File: src/rtl/n_way_arbitrated_mux.sv
// n_way_arbitrated_mux: registered N-input mux with fixed-select or round-robin valid/ready arbitration
module n_way_arbitrated_mux #(
  parameter int BITS = 32,
  parameter int INPUTS = 16,
  localparam int SEL_W = $clog2(INPUTS)
) (
  input  logic                          CLK,
  input  logic                          RESET,
  input  logic [INPUTS-1:0][BITS-1:0]   DATA,
  input  logic [INPUTS-1:0]             VALID,
  output logic [INPUTS-1:0]             READY,
  input  logic                          MODE,
  input  logic [SEL_W-1:0]              SELECT,
  output logic [BITS-1:0]               OUT,
  output logic                          OUT_VALID,
  output logic [SEL_W-1:0]              OUT_SELECT,
  input  logic                          OUT_READY
);
  logic [SEL_W-1:0] ptr, rr_off, rr_idx, rr_nxt, cand;
  logic [INPUTS-1:0] rot;
  logic [SEL_W:0] sum;
  logic rr_hit, fx_hit, cand_hit, load, grant;
  // rotate VALID so bit 0 is PTR, take the first set bit and map it back to a channel index
  always_comb begin
    rot = INPUTS'({VALID, VALID} >> ptr);
    rr_off = '0;
    for (int j = INPUTS - 1; j >= 0; j--) if (rot[j]) rr_off = SEL_W'(j);
    sum = {1'b0, ptr} + {1'b0, rr_off};
    rr_idx = sum >= (SEL_W+1)'(INPUTS) ? SEL_W'(sum - (SEL_W+1)'(INPUTS)) : sum[SEL_W-1:0];
    rr_nxt = rr_idx == SEL_W'(INPUTS - 1) ? '0 : rr_idx + 1'b1;
  end
  assign rr_hit = |VALID;
  assign fx_hit = ({1'b0, SELECT} < (SEL_W+1)'(INPUTS)) && VALID[SELECT];
  assign cand_hit = MODE ? rr_hit : fx_hit;
  assign cand = MODE ? rr_idx : SELECT;
  assign load = !OUT_VALID || OUT_READY;
  assign grant = load && cand_hit && !RESET;
  assign READY = grant ? INPUTS'(1) << cand : '0;
  // one-entry output register; the pointer only advances on round-robin transfers
  always_ff @(posedge CLK) begin
    if (RESET) begin
      OUT <= '0;
      OUT_SELECT <= '0;
      OUT_VALID <= 1'b0;
      ptr <= '0;
    end else if (load) begin
      OUT_VALID <= cand_hit;
      if (cand_hit) begin
        OUT <= DATA[cand];
        OUT_SELECT <= cand;
        if (MODE) ptr <= rr_nxt;
      end
    end
  end
endmodule

File: config.mk
export PLATFORM = ihp-sg13g2
export DESIGN_NAME = n_way_arbitrated_mux
export DESIGN_NICKNAME = d
export VERILOG_FILES = /design/src/rtl/n_way_arbitrated_mux.sv
export SDC_FILE = /design/constraint.sdc
export NUM_CORES = 1
export LEC_CHECK = 0
export BUFFER_PORTS_ARGS = -buffer_cell sg13g2_buf_4
export CORE_ASPECT_RATIO = 2
export CORE_MARGIN = 18
export CORE_UTILIZATION = 48
export DETAILED_ROUTE_END_ITERATION = 16
export PLACE_DENSITY = 0.84
export SETUP_SLACK_MARGIN = 0.02
export SYNTH_ARGS = -nofsm -noshare
export SYNTH_HDL_FRONTEND = slang
export SYNTH_SLANG_ARGS = --single-unit
File: constraint.sdc
create_clock -name CLK -period 3.7 [get_ports CLK]
set_input_delay 0.185 -clock CLK [delete_from_list [all_inputs] [get_ports CLK]]
set_output_delay 0.185 -clock CLK [all_outputs]
set_load 0.005 [all_outputs]
==> impl_summary.txt, run 1 <==
----------------------------------------------------
[Run status]
  Status ... finished, final reports clean

[Final layout]
  Reg area ... 0.00201 sq mm
  Area used by multi-input combinational logic ... 0.0116 sq mm
  Area growth from synthesis to layout ... 58.2%
  Proportion of layout cells with a drive suffix above 1 ... 0.368
  Core occupancy in the finished layout ... 0.774
  Antenna Diode Count ... 0
  Fillers ... 1,458
  # nets final ... 2,272
  Count of placed standard cells in the final layout, fillers left out ... 1,741

[Setup path]
  Capture instance of the worst register-to-register path ... OUT[10]
  Worst setup path category ... flip-flop to primary output
  Cells on worst reg2reg path ... 17
  R2r startpoint ... ptr[1]
  CP startpoint kind ... flip-flop
  Largest fanout on the critical path ... 8
  Endpoint required time on the critical path ... between 3 and 4 ns
  Flop2flop setup slack ... 0.31 ns
  Data arrival time of the critical path ... about 3.2 ns
  Setup crit end kind ... primary output

[Drt]
  Length of routed Metal3 wiring ... approximately 32,000 microns
  Number of DRC markers after the initial detailed-route iteration ... 1,372
  Avg WL per Cell ... 43.6 microns
  Post-route ant nets ... 0
  Routed wire length ... 75,900 microns
  Metal4 Routed Length ... 10,200 microns
  Drt via density ... 7.09
  DRC ... 0
  TritonRoute pass-1 iters ... 5
  Total via count after detailed routing ... 12,400
  Detailed-routing wirelength on Metal2 ... 33,500 microns

[CTS]
  CTS tree ... built
  Clock input transition at the sequential cells of the worst setup and hold paths ... 0.03 ns
  Clock Root Buffer ... sg13g2_buf_8
  Buffer depth of the longest clock path ... 2
  Total clock buffers created by CTS ... 9
  Clock latency on the worst-skew pair ... 0.18 ns
  CTS H-tree lvls ... 3
  Clock sink count ... 41

[GRT]
  Largest net degree at the start of global routing ... 9
  Remaining Overflow, GRT ... 0
  First-pass GRT wire length ... 103,000 microns
  Overall fraction of global-route tracks in use ... 0.207
  Number of antenna violations at the first check in global routing ... 0
  Number of global-route vias before repair ... 11,100

[STA]
  Setup Viol. Count Final ... 0
  Slew at the pin with the worst max-slew slack ... 0.467 ns
  Worst setup skew after layout ... just under 0.009 ns
  Hold Violations, Final ... 0
  Unrepaired setup endpoints after global routing ... no
  Final critical path time including I/O delays and setup ... 3.43 ns
  Relative slew slack ... 0.814
  Tcrit/Tclk final ... 0.926
  Max-fanout violation count ... 0
  Total negative slack for setup checks ... 0 ns
  Worst hold margin ... around 0.18 ns
  Number of max-slew violations in the final report ... 0
  Max frequency ... 292 MHz

[Pwr]
  Post-layout total power ... 6.27 mW
  Pwr/cell area ... approximately 260 mW/mm^2
  Max VDD drop ... between 0.007 and 0.008 V
  Static leakage ... between 600 and 700 nW

[Logic synthesis]
  Synthesis Warnings ... 1
  Instance count of the mapped netlist ... 1,054
  Flip-flop and latch count after synthesis ... 41
  Library cells used by synthesis ... 38
  Portion of the post-synthesis area used by sequential elements ... 0.130
  Cell Area, Synth ... about 0.015 sq mm
  Most used flip-flop cell after synthesis ... sg13g2_dfrbpq_1
  Syn_area_per_cell ... 14.6 sq um

[Placement]
  HPWL after detailed placement ... 69,000 microns
  Final weighted congestion in routability-driven placement ... around 0.65
  Inst Count DP ... 1,723
  IO Port Bufs ... roughly 590

[Floorplan]
  Placeable core region ... around 0.031 sq mm
  Die outline area ... 0.0471 sq mm
  Starting utilization of the core area ... 0.489
  Top-level port count ... approximately 590
  Horiz. Die Dim ... 163 microns
  Tap Cells ... 0
  Row Count ... 66
  Chip height ... 289 microns

[Min path]
  Endpoint of the worst hold path ... OUT[22]
  Path class of the lowest-slack min-delay path ... primary input to flip-flop
  Critical hold path startpoint ... RESET
  Number of cells traversed by the worst hold path ... 2

[Flow run]
  Count of max-cap constraint violations ... 0

----------------------------------------------------
logic make-up (layout without fill, tap and decap cells):
logic type             after synthesis  count (layout)  synth area share
XOR/XNOR                             4               4           0.00377
multiplexers                       166             166             0.316
buffers and inverters              176             823             0.117
AND/OR/NAND/NOR                    388             388             0.231
AO/OA/AOI/OAI                      278             278             0.201
other                                1              41          0.000471
flip-flops                          41              41             0.130
cells in the final DEF (no fill, tap or decap), types with 11 or more instances in the layout:
| master | count |
|---|---|
| sg13g2_a21o_1 | 35 |
| sg13g2_a21oi_1 | 40 |
| sg13g2_a221oi_1 | 48 |
| sg13g2_a22oi_1 | 96 |
| sg13g2_and2_1 | 17 |
| sg13g2_and3_1 | 11 |
| sg13g2_and4_1 | 12 |
| sg13g2_buf_1 | 148 |
| sg13g2_buf_2 | 21 |
| sg13g2_buf_4 | 592 |
| sg13g2_buf_8 | 16 |
| sg13g2_dfrbpq_1 | 40 |
| sg13g2_inv_1 | 45 |
| sg13g2_mux2_1 | 73 |
| sg13g2_mux4_1 | 93 |
| sg13g2_nand2_1 | 92 |
| sg13g2_nand2b_1 | 20 |
| sg13g2_nand3_1 | 67 |
| sg13g2_nand4_1 | 28 |
| sg13g2_nor2_1 | 39 |
| sg13g2_nor2b_1 | 13 |
| sg13g2_nor3_1 | 19 |
| sg13g2_nor4_1 | 14 |
| sg13g2_o21ai_1 | 57 |
| sg13g2_or2_1 | 32 |
| sg13g2_tiehi | 41 |
routing by layer:
layer / up-vias / part of all wire / track usage
Metal5: - / 0.0035 / 0.00144
Metal2: 5818 / 0.44 / 0.503
Metal3: 986 / 0.42 / 0.292
Metal4: 21 / 0.13 / 0.0588
Metal1: 5526 / - / -
registers in the layout (all words and copies together) (netlist names):
name        flops
OUT_SELECT      4
OUT            32
ptr             4
OUT_VALID       1
report_power, final:
| group | internal, mW | switching (mW) |
|---|---|---|
| sequential | 0.817 | 0.0794 |
| clock | 0.185 | 0.140 |
| combinational | 2.56 | 2.49 |
synthesized netlist by cell type, types with 39 or more instances:
cell / count / share of area
sg13g2_mux2_1: 73 / 0.086
sg13g2_dfrbpq_1: 41 / 0.13
sg13g2_o21ai_1: 57 / 0.034
sg13g2_buf_2: 46 / 0.027
sg13g2_buf_1: 57 / 0.027
sg13g2_a22oi_1: 96 / 0.068
sg13g2_nand2_1: 92 / 0.043
sg13g2_a221oi_1: 48 / 0.045
sg13g2_mux4_1: 93 / 0.23
sg13g2_a21oi_1: 40 / 0.024
sg13g2_nand3_1: 67 / 0.039
sg13g2_nor2_1: 39 / 0.018
per-stage QoR:
step                worst slack [ns]  cell area (sq um)
detailed placement             0.264              24100
global route                  0.0467              24400
floorplan                       1.09              15700
finish                         0.274              24400
global placement               0.316              24100
CTS                            0.152              24400
repair_timing:
item | 4_1_cts | 5_1_grt
resized for setup | 0 | 1
setup endpoints to repair | 0 | 22
hold buffers | 0 | 0
setup buffers | 0 | 2
how the worst max path moves through the flow:
stage,start,endpoint,slack (ns),cells after the start
floorplan,ptr[3],OUT[3],1.09,18
global placement,ptr[3],OUT[10],0.32,18
detailed placement,ptr[3],OUT[10],0.26,18
CTS,ptr[3],READY[13],0.15,16
global route,ptr[3],READY[13],0.05,16
finish,ptr[3],READY[1],0.27,14
cell type report:
type	count	share of cell area
Multi-Input combinational cell	836	0.475
Timing Repair Buffer	768	0.411
Sequential cell	41	0.0824
Tie cell	41	0.0122
Inverter	39	0.00878
Clock buffer	9	0.00871
Clock inverter	7	0.00156
critical path, stage by stage (launching register included):
cell and delay [ns]:
sg13g2_dfrbpq_2 0.27, sg13g2_buf_8 0.13, sg13g2_buf_1 0.18, sg13g2_mux2_1 0.25
sg13g2_a22oi_1 0.24, sg13g2_a221oi_1 0.16, sg13g2_o21ai_1 0.18, sg13g2_nand3_1 0.17
sg13g2_a22oi_1 0.20, sg13g2_nand3b_1 0.21, sg13g2_and4_1 0.16, sg13g2_a221oi_1 0.31
sg13g2_and2_1 0.30, sg13g2_and3_1 0.20, sg13g2_buf_4 0.11
No activity file was read; power rests on OpenSTA's default activity.
==> run 2: changes to the inputs <==
- CORE_UTILIZATION: 48 -> 49
- GPL_ROUTABILITY_DRIVEN: unset -> 0
- PLACE_DENSITY: 0.84 -> 0.85
- clock period: 3.7 -> 4 ns (I/O delays scaled with it)
==> run 2 against run 1 <==
  * Worst hold slack better by 0.023 ns
  * Critical path depth rose by 3
  * Cell count decreased by 1.0%
  * Register-to-register slack barely moved
  * Clock skew shrank 0.0047 ns
  * Largest power group unchanged
  * Critical path type unchanged
  * Combinational power down 8.7%
  * Global-route usage grew 0.24 points
  * Flip-flop and latch count did not move
  * Count of clock-buffer cells in the layout is the same
  * Sequential share of layout area about the same
  * Die area down 1.7%
  * Sequential power shrank 6.0%
==> impl_summary.txt, run 2 (synthesis results as in run 1) <==
----------------------------------------------------
[Setup path]
  Setup crit end kind ... primary output (unchanged)
  Endpoint required time on the critical path ... 3.80 ns (was 3.51 ns)
  Worst path max stage delay ... 0.34 ns (was 0.31 ns)
  Largest fanout on the critical path ... 8 (unchanged)
  Data arrival time of the critical path ... 3.55 ns (was 3.24 ns)
  Family with the most delay on the worst path ... buffers and inverters (was compound AO/OA/AOI/OAI gates)
  Highest-delay cell along the critical path ... sg13g2_nor2_1 (was sg13g2_a221oi_1)
  Worst setup path category ... flip-flop to primary output (unchanged)
  CP startpoint kind ... flip-flop (unchanged)
  CP cell instances ... buf_4 > buf_8 > buf_1 > mux2_1 > mux2_1 > or3_1 > a221oi_1 > or3_1 > a221oi_1 > a221oi_1 > nor4_1 > buf_1 > nor2_1 > buf_2 > buf_1 > and3_1 > buf_4 (was buf_8 > buf_1 > mux2_1 > a22oi_1 > a221oi_1 > o21ai_1 > nand3_1 > a22oi_1 > nand3b_1 > and4_1 > a221oi_1 > and2_1 > and3_1 > buf_4)
  Buffers and inverters on the worst path ... 7 (was 3)

[CTS]
  Buffer depth of the longest clock path ... 2 (unchanged)
  Clock sink count ... 41 (unchanged)
  Total clock buffers created by CTS ... 9 (unchanged)
  Post-cts repair resize count ... 0 (unchanged)
  Cts-stage hold buffer count ... 0 (unchanged)
  CTS tree ... built (unchanged)
  Number of buffers added for setup after CTS ... 0 (unchanged)
  Clock Root Buffer ... sg13g2_buf_8 (unchanged)
  Clock input transition at the sequential cells of the worst setup and hold paths ... 0.04 ns (was 0.03 ns)
  Clock latency on the worst-skew pair ... 0.18 ns (about the same)
  CTS H-tree lvls ... 3 (unchanged)

[Final layout]
  Core occupancy in the finished layout ... 0.778 (was 0.774)
  Proportion of layout cells with a drive suffix above 1 ... 0.364 (was 0.368)
  Most common library cell in the layout ignoring fill and taps ... sg13g2_buf_4 (unchanged)
  Fillers ... 1,418 (was 1,458)
  Most used cells in the layout excluding fill and tap cells ... sg13g2_buf_4, sg13g2_buf_1, sg13g2_a22oi_1 (unchanged)
  Count of placed standard cells in the final layout, fillers left out ... 1,723 (was 1,741)
  Number of flip-flops under the largest register name ... 32 (unchanged)
  # nets final ... 2,254 (was 2,272)
  Top reg by flops ... OUT (unchanged)
  Antenna Diode Count ... 0 (unchanged)
  Largest registers ranked by flip-flop count ... OUT: 32 flops, OUT_SELECT: 4 flops, ptr: 4 flops (unchanged)
  Post-Layout Inst Area ... 0.0242 sq mm (was 0.0244 sq mm)
  Area growth from synthesis to layout ... 57.2% (was 58.2%)

[Floorplan]
  Tap Cells ... 0 (unchanged)
  Starting utilization of the core area ... 0.495 (was 0.489)
  Die outline area ... 0.0463 sq mm (was 0.0471 sq mm)
  Horiz. Die Dim ... 161 microns (was 163 microns)
  Top-level port count ... 589 (unchanged)
  Placeable core region ... 0.0311 sq mm (was 0.0315 sq mm)
  Row Count ... 66 (unchanged)
  Chip height ... 287 microns (was 289 microns)

[STA]
  Total negative slack for setup checks ... 0 ns (unchanged)
  Worst setup skew after layout ... 0.00394 ns (was 0.00865 ns)
  Slew at the pin with the worst max-slew slack ... 0.427 ns (was 0.467 ns)
  Tcrit/Tclk final ... 0.939
  Hold Violations, Final ... 0 (unchanged)
  Number of max-slew violations in the final report ... 0 (unchanged)
  Setup Viol. Count Final ... 0 (unchanged)
  Final critical path time including I/O delays and setup ... 3.75 ns
  Final Worst Setup Slack ... 0.246 ns (was 0.274 ns)
  Max frequency ... 266 MHz
  Unrepaired setup endpoints after global routing ... no (unchanged)
  Max-fanout violation count ... 0 (unchanged)
  Worst hold margin ... 0.200 ns (was 0.177 ns)
  Relative slew slack ... 0.830 (was 0.814)

[Placement]
  Pre-CTS WS ... 0.317 ns (was 0.264 ns)
  HPWL after detailed placement ... 68,300 microns (was 69,000 microns)
  Inst Count DP ... 1,707 (was 1,723)
  DP Area ... 0.0240 sq mm (was 0.0241 sq mm)
  IO Port Bufs ... 588 (unchanged)

[Drt]
  Drt via density ... 7.14 (was 7.09)
  Post-route ant nets ... 0 (unchanged)
  Total via count after detailed routing ... 12,300 (was 12,400)
  Avg WL per Cell ... 43.6 microns (about the same)
  Number of DRC markers after the initial detailed-route iteration ... 1,617 (was 1,372)
  Routed wire length ... 75,200 microns (was 75,900 microns)
  DRC ... 0 (unchanged)
  TritonRoute pass-1 iters ... 5 (unchanged)

[GRT]
  Remaining Overflow, GRT ... 0 (unchanged)
  Number of global-route vias before repair ... 11,100 (about the same)
  Number of antenna violations at the first check in global routing ... 0 (unchanged)
  First-pass GRT wire length ... 102,000 microns (was 103,000 microns)
  Largest net degree at the start of global routing ... 9 (unchanged)
  Overall fraction of global-route tracks in use ... 0.210 (was 0.207)

[Pwr]
  Combinational fraction of design power ... 0.800 (was 0.805)
  Static leakage ... 652 nW (was 659 nW)
  Pwr/cell area ... 238 mW/mm^2 (was 257 mW/mm^2)
  Post-layout total power ... 5.76 mW (was 6.27 mW)
  Clock network power share ... 0.054 (was 0.052)
  Sw frac ... 0.430 (was 0.432)
  Net Sw Power ... 2.48 mW (was 2.71 mW)
  Internal Power ... 3.28 mW (was 3.56 mW)
  Max VDD drop ... 0.00719 V (was 0.00739 V)
  Sequential fraction of design power ... 0.146 (was 0.143)

[Run status]
  Status ... finished, final reports clean (unchanged)

[Min path]
  Path class of the lowest-slack min-delay path ... primary input to flip-flop (unchanged)

[Flow run]
  Count of max-cap constraint violations ... 0 (unchanged)

----------------------------------------------------
run 2: cell types whose count changed in the layout (fill, tap and decap cells not counted):
cell / previous run / this run
sg13g2_buf_2: 21 / 9
sg13g2_dfrbpq_2: 1 / 0
sg13g2_buf_1: 148 / 143
sg13g2_buf_4: 592 / 590
sg13g2_dfrbpq_1: 40 / 41
sg13g2_buf_8: 16 / 17
run 2: layer usage:
layer	GRT usage	vias up	wire, microns
Metal1	-	5484	-
Metal2	0.518	5756	32600
Metal3	0.299	1049	31800
Metal4	0.0529	18	10700
Metal5	0	-	69
run 2: worst paths after layout:
check                           startpoint  endpoint  slack [ns]  cells past startpoint
worst min register to register      OUT[5]    OUT[5]        0.30                      2
worst max-delay path                ptr[3]  READY[9]        0.25                     17
worst min-delay path                 RESET   OUT[22]        0.20                      2
worst max register to register      ptr[3]   OUT[23]        0.30                     18
run 2: power groups by stage:
stage / sequential (mW) / clock, mW / combinational, mW
final: 0.843 / 0.311 / 4.61
after CTS: 0.839 / 0.308 / 4.51
after detailed placement: 0.844 / 0 / 4.48
after global placement: 0.837 / 0 / 4.41
after global routing: 0.851 / 0.325 / 4.83
after floorplan: 0.804 / 0 / 3.24
run 2: layout make-up:
| class | count | area, sq um | share of cell area |
|---|---|---|---|
| timing repair buffer | 750 | 9870 | 0.407 |
| multi-input combinational | 836 | 11600 | 0.478 |
| clock buffer | 9 | 212 | 0.00876 |
| tie | 41 | 298 | 0.0123 |
| clock inverter | 7 | 38.1 | 0.00157 |
| sequential | 41 | 2010 | 0.0829 |
| inverter | 39 | 214 | 0.00884 |
==> run 3: changes to the inputs <==
- PLACE_DENSITY: 0.85 -> 0.92
==> run 3 against run 2 <==
  * Wire length is 2.6% lower
  * Via count up 0.34%
  * Combinational power fell by 2%
  * Sequential power is 2% lower
  * Utilization shrank 0.37 points
  * Sequential share of layout area about the same
  * Critical path depth down 1
  * Total power decreased by 1.7%
  * Critical path type is now flip-flop to flip-flop
  * Largest cell class unchanged
  * Largest power group unchanged
==> impl_summary.txt, run 3 (synthesis results as in run 1) <==
----------------------------------------------------
[Run status]
  Status ... finished, final reports clean (unchanged)

[Drt]
  Routed wire length ... 73,200 microns (was 75,200 microns)
  Total via count after detailed routing ... 12,300 (about the same)
  Number of DRC markers after the initial detailed-route iteration ... 1,541 (was 1,617)
  Post-route ant nets ... 0 (unchanged)
  TritonRoute pass-1 iters ... 5 (unchanged)
  DRC ... 0 (unchanged)
  Avg WL per Cell ... 42.6 microns (was 43.6 microns)
  Drt via density ... 7.19 (was 7.14)

[Pwr]
  Sequential fraction of design power ... 0.147 (was 0.146)
  Combinational fraction of design power ... 0.799 (was 0.800)
  Sw frac ... 0.427 (was 0.430)
  Clock network power share ... 0.054 (about the same)
  Internal Power ... 3.24 mW (was 3.28 mW)
  Net Sw Power ... 2.42 mW (was 2.48 mW)
  Max VDD drop ... 0.00575 V (was 0.00719 V)
  Static leakage ... 685 nW (was 652 nW)
  Pwr/cell area ... 235 mW/mm^2 (was 238 mW/mm^2)

[Setup path]
  Worst setup path category ... flip-flop to flip-flop (was flip-flop to primary output)
  CP startpoint kind ... flip-flop (unchanged)
  Most repeated library cell on the critical path ... sg13g2_buf_1
  Endpoint required time on the critical path ... 4.02 ns (was 3.80 ns)
  Worst path max stage delay ... 0.34 ns (about the same)
  Largest fanout on the critical path ... 8 (unchanged)
  Highest-delay cell along the critical path ... sg13g2_a221oi_1 (was sg13g2_nor2_1)
  Cells on worst reg2reg path ... 16 (was 18)
  Setup crit end kind ... flip-flop (was primary output)
  Flop2flop setup slack ... 0.18 ns (was 0.30 ns)
  Capture instance of the worst register-to-register path ... OUT[15] (was OUT[23])
  CP cell instances ... buf_1 > buf_1 > mux4_1 > or4_1 > a22oi_1 > a22oi_1 > or3_1 > a221oi_1 > nand3b_1 > and4_1 > a221oi_1 > buf_1 > buf_1 > mux2_1 > a22oi_1 > o21ai_1 (was buf_4 > buf_8 > buf_1 > mux2_1 > mux2_1 > or3_1 > a221oi_1 > or3_1 > a221oi_1 > a221oi_1 > nor4_1 > buf_1 > nor2_1 > buf_2 > buf_1 > and3_1 > buf_4)
  R2r startpoint ... ptr[3] (unchanged)
  Data arrival time of the critical path ... 3.84 ns (was 3.55 ns)

[Min path]
  Endpoint of the worst hold path ... OUT_SELECT[1] (was OUT[22])
  Critical hold path startpoint ... RESET (unchanged)
  Path class of the lowest-slack min-delay path ... primary input to flip-flop (unchanged)
  Number of cells traversed by the worst hold path ... 2 (unchanged)

[GRT]
  Largest net degree at the start of global routing ... 9 (unchanged)
  Number of antenna violations at the first check in global routing ... 0 (unchanged)
  Overall fraction of global-route tracks in use ... 0.204 (was 0.210)
  First-pass GRT wire length ... 100,000 microns (was 102,000 microns)
  Remaining Overflow, GRT ... 0 (unchanged)
  Number of global-route vias before repair ... 11,200 (was 11,100)

[STA]
  Max-fanout violation count ... 0 (unchanged)
  Worst setup skew after layout ... 0.00828 ns (was 0.00394 ns)
  Final critical path time including I/O delays and setup ... 3.82 ns (was 3.75 ns)
  Total negative slack for setup checks ... 0 ns (unchanged)
  Max frequency ... 262 MHz (was 266 MHz)
  Hold Violations, Final ... 0 (unchanged)
  Slew at the pin with the worst max-slew slack ... 0.502 ns (was 0.427 ns)
  Tcrit/Tclk final ... 0.954 (was 0.939)
  Final Worst Setup Slack ... 0.185 ns (was 0.246 ns)
  Number of max-slew violations in the final report ... 0 (unchanged)
  Relative slew slack ... 0.800 (was 0.830)
  Unrepaired setup endpoints after global routing ... no (unchanged)
  Setup Viol. Count Final ... 0 (unchanged)

[CTS]
  Total clock buffers created by CTS ... 9 (unchanged)
  Clock sink count ... 41 (unchanged)
  Clock latency on the worst-skew pair ... 0.18 ns (about the same)
  Clock input transition at the sequential cells of the worst setup and hold paths ... 0.04 ns (about the same)
  CTS tree ... built (unchanged)
  CTS H-tree lvls ... 3 (unchanged)
  Clock Root Buffer ... sg13g2_buf_8 (unchanged)
  Buffer depth of the longest clock path ... 2 (unchanged)
  Cts-stage hold buffer count ... 0 (unchanged)

[Floorplan]
  Placeable core region ... 0.0311 sq mm (unchanged)
  Starting utilization of the core area ... 0.495 (unchanged)
  Horiz. Die Dim ... 161 microns (unchanged)
  Chip height ... 287 microns (unchanged)
  Row Count ... 66 (unchanged)
  Die outline area ... 0.0463 sq mm (unchanged)
  Top-level port count ... 589 (unchanged)
  Tap Cells ... 0 (unchanged)

[Placement]
  HPWL after detailed placement ... 66,400 microns (was 68,300 microns)
  IO Port Bufs ... 588 (unchanged)
  Pre-CTS WS ... 0.267 ns (was 0.317 ns)

[Final layout]
  # nets final ... 2,249 (was 2,254)
  Most used cells in the layout excluding fill and tap cells ... sg13g2_buf_4, sg13g2_buf_1, sg13g2_a22oi_1 (unchanged)
  Most common library cell in the layout ignoring fill and taps ... sg13g2_buf_4 (unchanged)
  Area used by multi-input combinational logic ... 0.0116 sq mm (about the same)
  Antenna Diode Count ... 0 (unchanged)
  Fillers ... 1,286 (was 1,418)
  Number of flip-flops under the largest register name ... 32 (unchanged)
  Top reg by flops ... OUT (unchanged)
  Area growth from synthesis to layout ... 56.5% (was 57.2%)
  Largest registers ranked by flip-flop count ... OUT: 32 flops, OUT_SELECT: 4 flops, ptr: 4 flops (unchanged)
  Reg area ... 0.00201 sq mm (unchanged)
  Proportion of layout cells with a drive suffix above 1 ... 0.366 (was 0.364)

[Flow run]
  Count of max-cap constraint violations ... 0 (unchanged)

----------------------------------------------------
run 3: metal layers:
metal	vias to the layer above	track usage	wire, microns
Metal4	29	0.0618	10600
Metal2	5750	0.501	32000
Metal1	5482	-	-
Metal3	1088	0.286	30300
Metal5	-	0.000306	266
run 3: power groups by stage:
stage,Sequential (mW),Clock [mW],Combinational (mW)
after global routing,0.838,0.321,4.77
final,0.830,0.307,4.53
after detailed placement,0.831,0,4.40
after global placement,0.820,0,4.28
after floorplan,0.804,0,3.24
after CTS,0.828,0.303,4.42
run 3: worst max-delay path: cells and delay by family (launching register included):
family / cells / cell delay [ns]
mux: 2 / 0.51
compound gates: 6 / 1.01
flops: 1 / 0.24
simple gates: 4 / 0.87
buf+inv: 4 / 1.03
run 3: through the flow:
stage	utilization	power (mW)	cells	area [sq um]	hold WS, ns
after floorplan	-	4.04	1094	15700	0.278
after global placement	0.766	5.10	1701	23800	0.282
after detailed placement	0.766	5.24	1701	23800	0.291
after CTS	0.774	5.56	1717	24100	0.165
after global routing	0.775	5.93	1718	24100	0.162
final	0.775	5.66	1718	24100	0.180
run 3: layout make-up:
cell class | count | share of cell area
multi-input combinational | 836 | 0.481
timing repair buffer | 745 | 0.404
sequential | 41 | 0.0833
tie | 41 | 0.0123
inverter | 39 | 0.00888
clock buffer | 9 | 0.00880
clock inverter | 7 | 0.00158
run 3: how the worst max path moves through the flow:
stage,depth (start not counted),end,slack [ns],from
floorplan,18,OUT[3],1.39,ptr[3]
finish,16,OUT[15],0.18,ptr[3]
CTS,15,READY[2],0.25,ptr[3]
detailed placement,18,OUT[15],0.27,ptr[1]
global placement,18,OUT[30],0.51,ptr[1]
global route,18,OUT[15],0.03,ptr[1]
run 3: repair_timing:
action | 4_1_cts | 5_1_grt
setup buffers | 0 | 1
setup endpoints to repair | 0 | 2
hold endpoints to repair | 0 | 0
resized for setup | 0 | 2
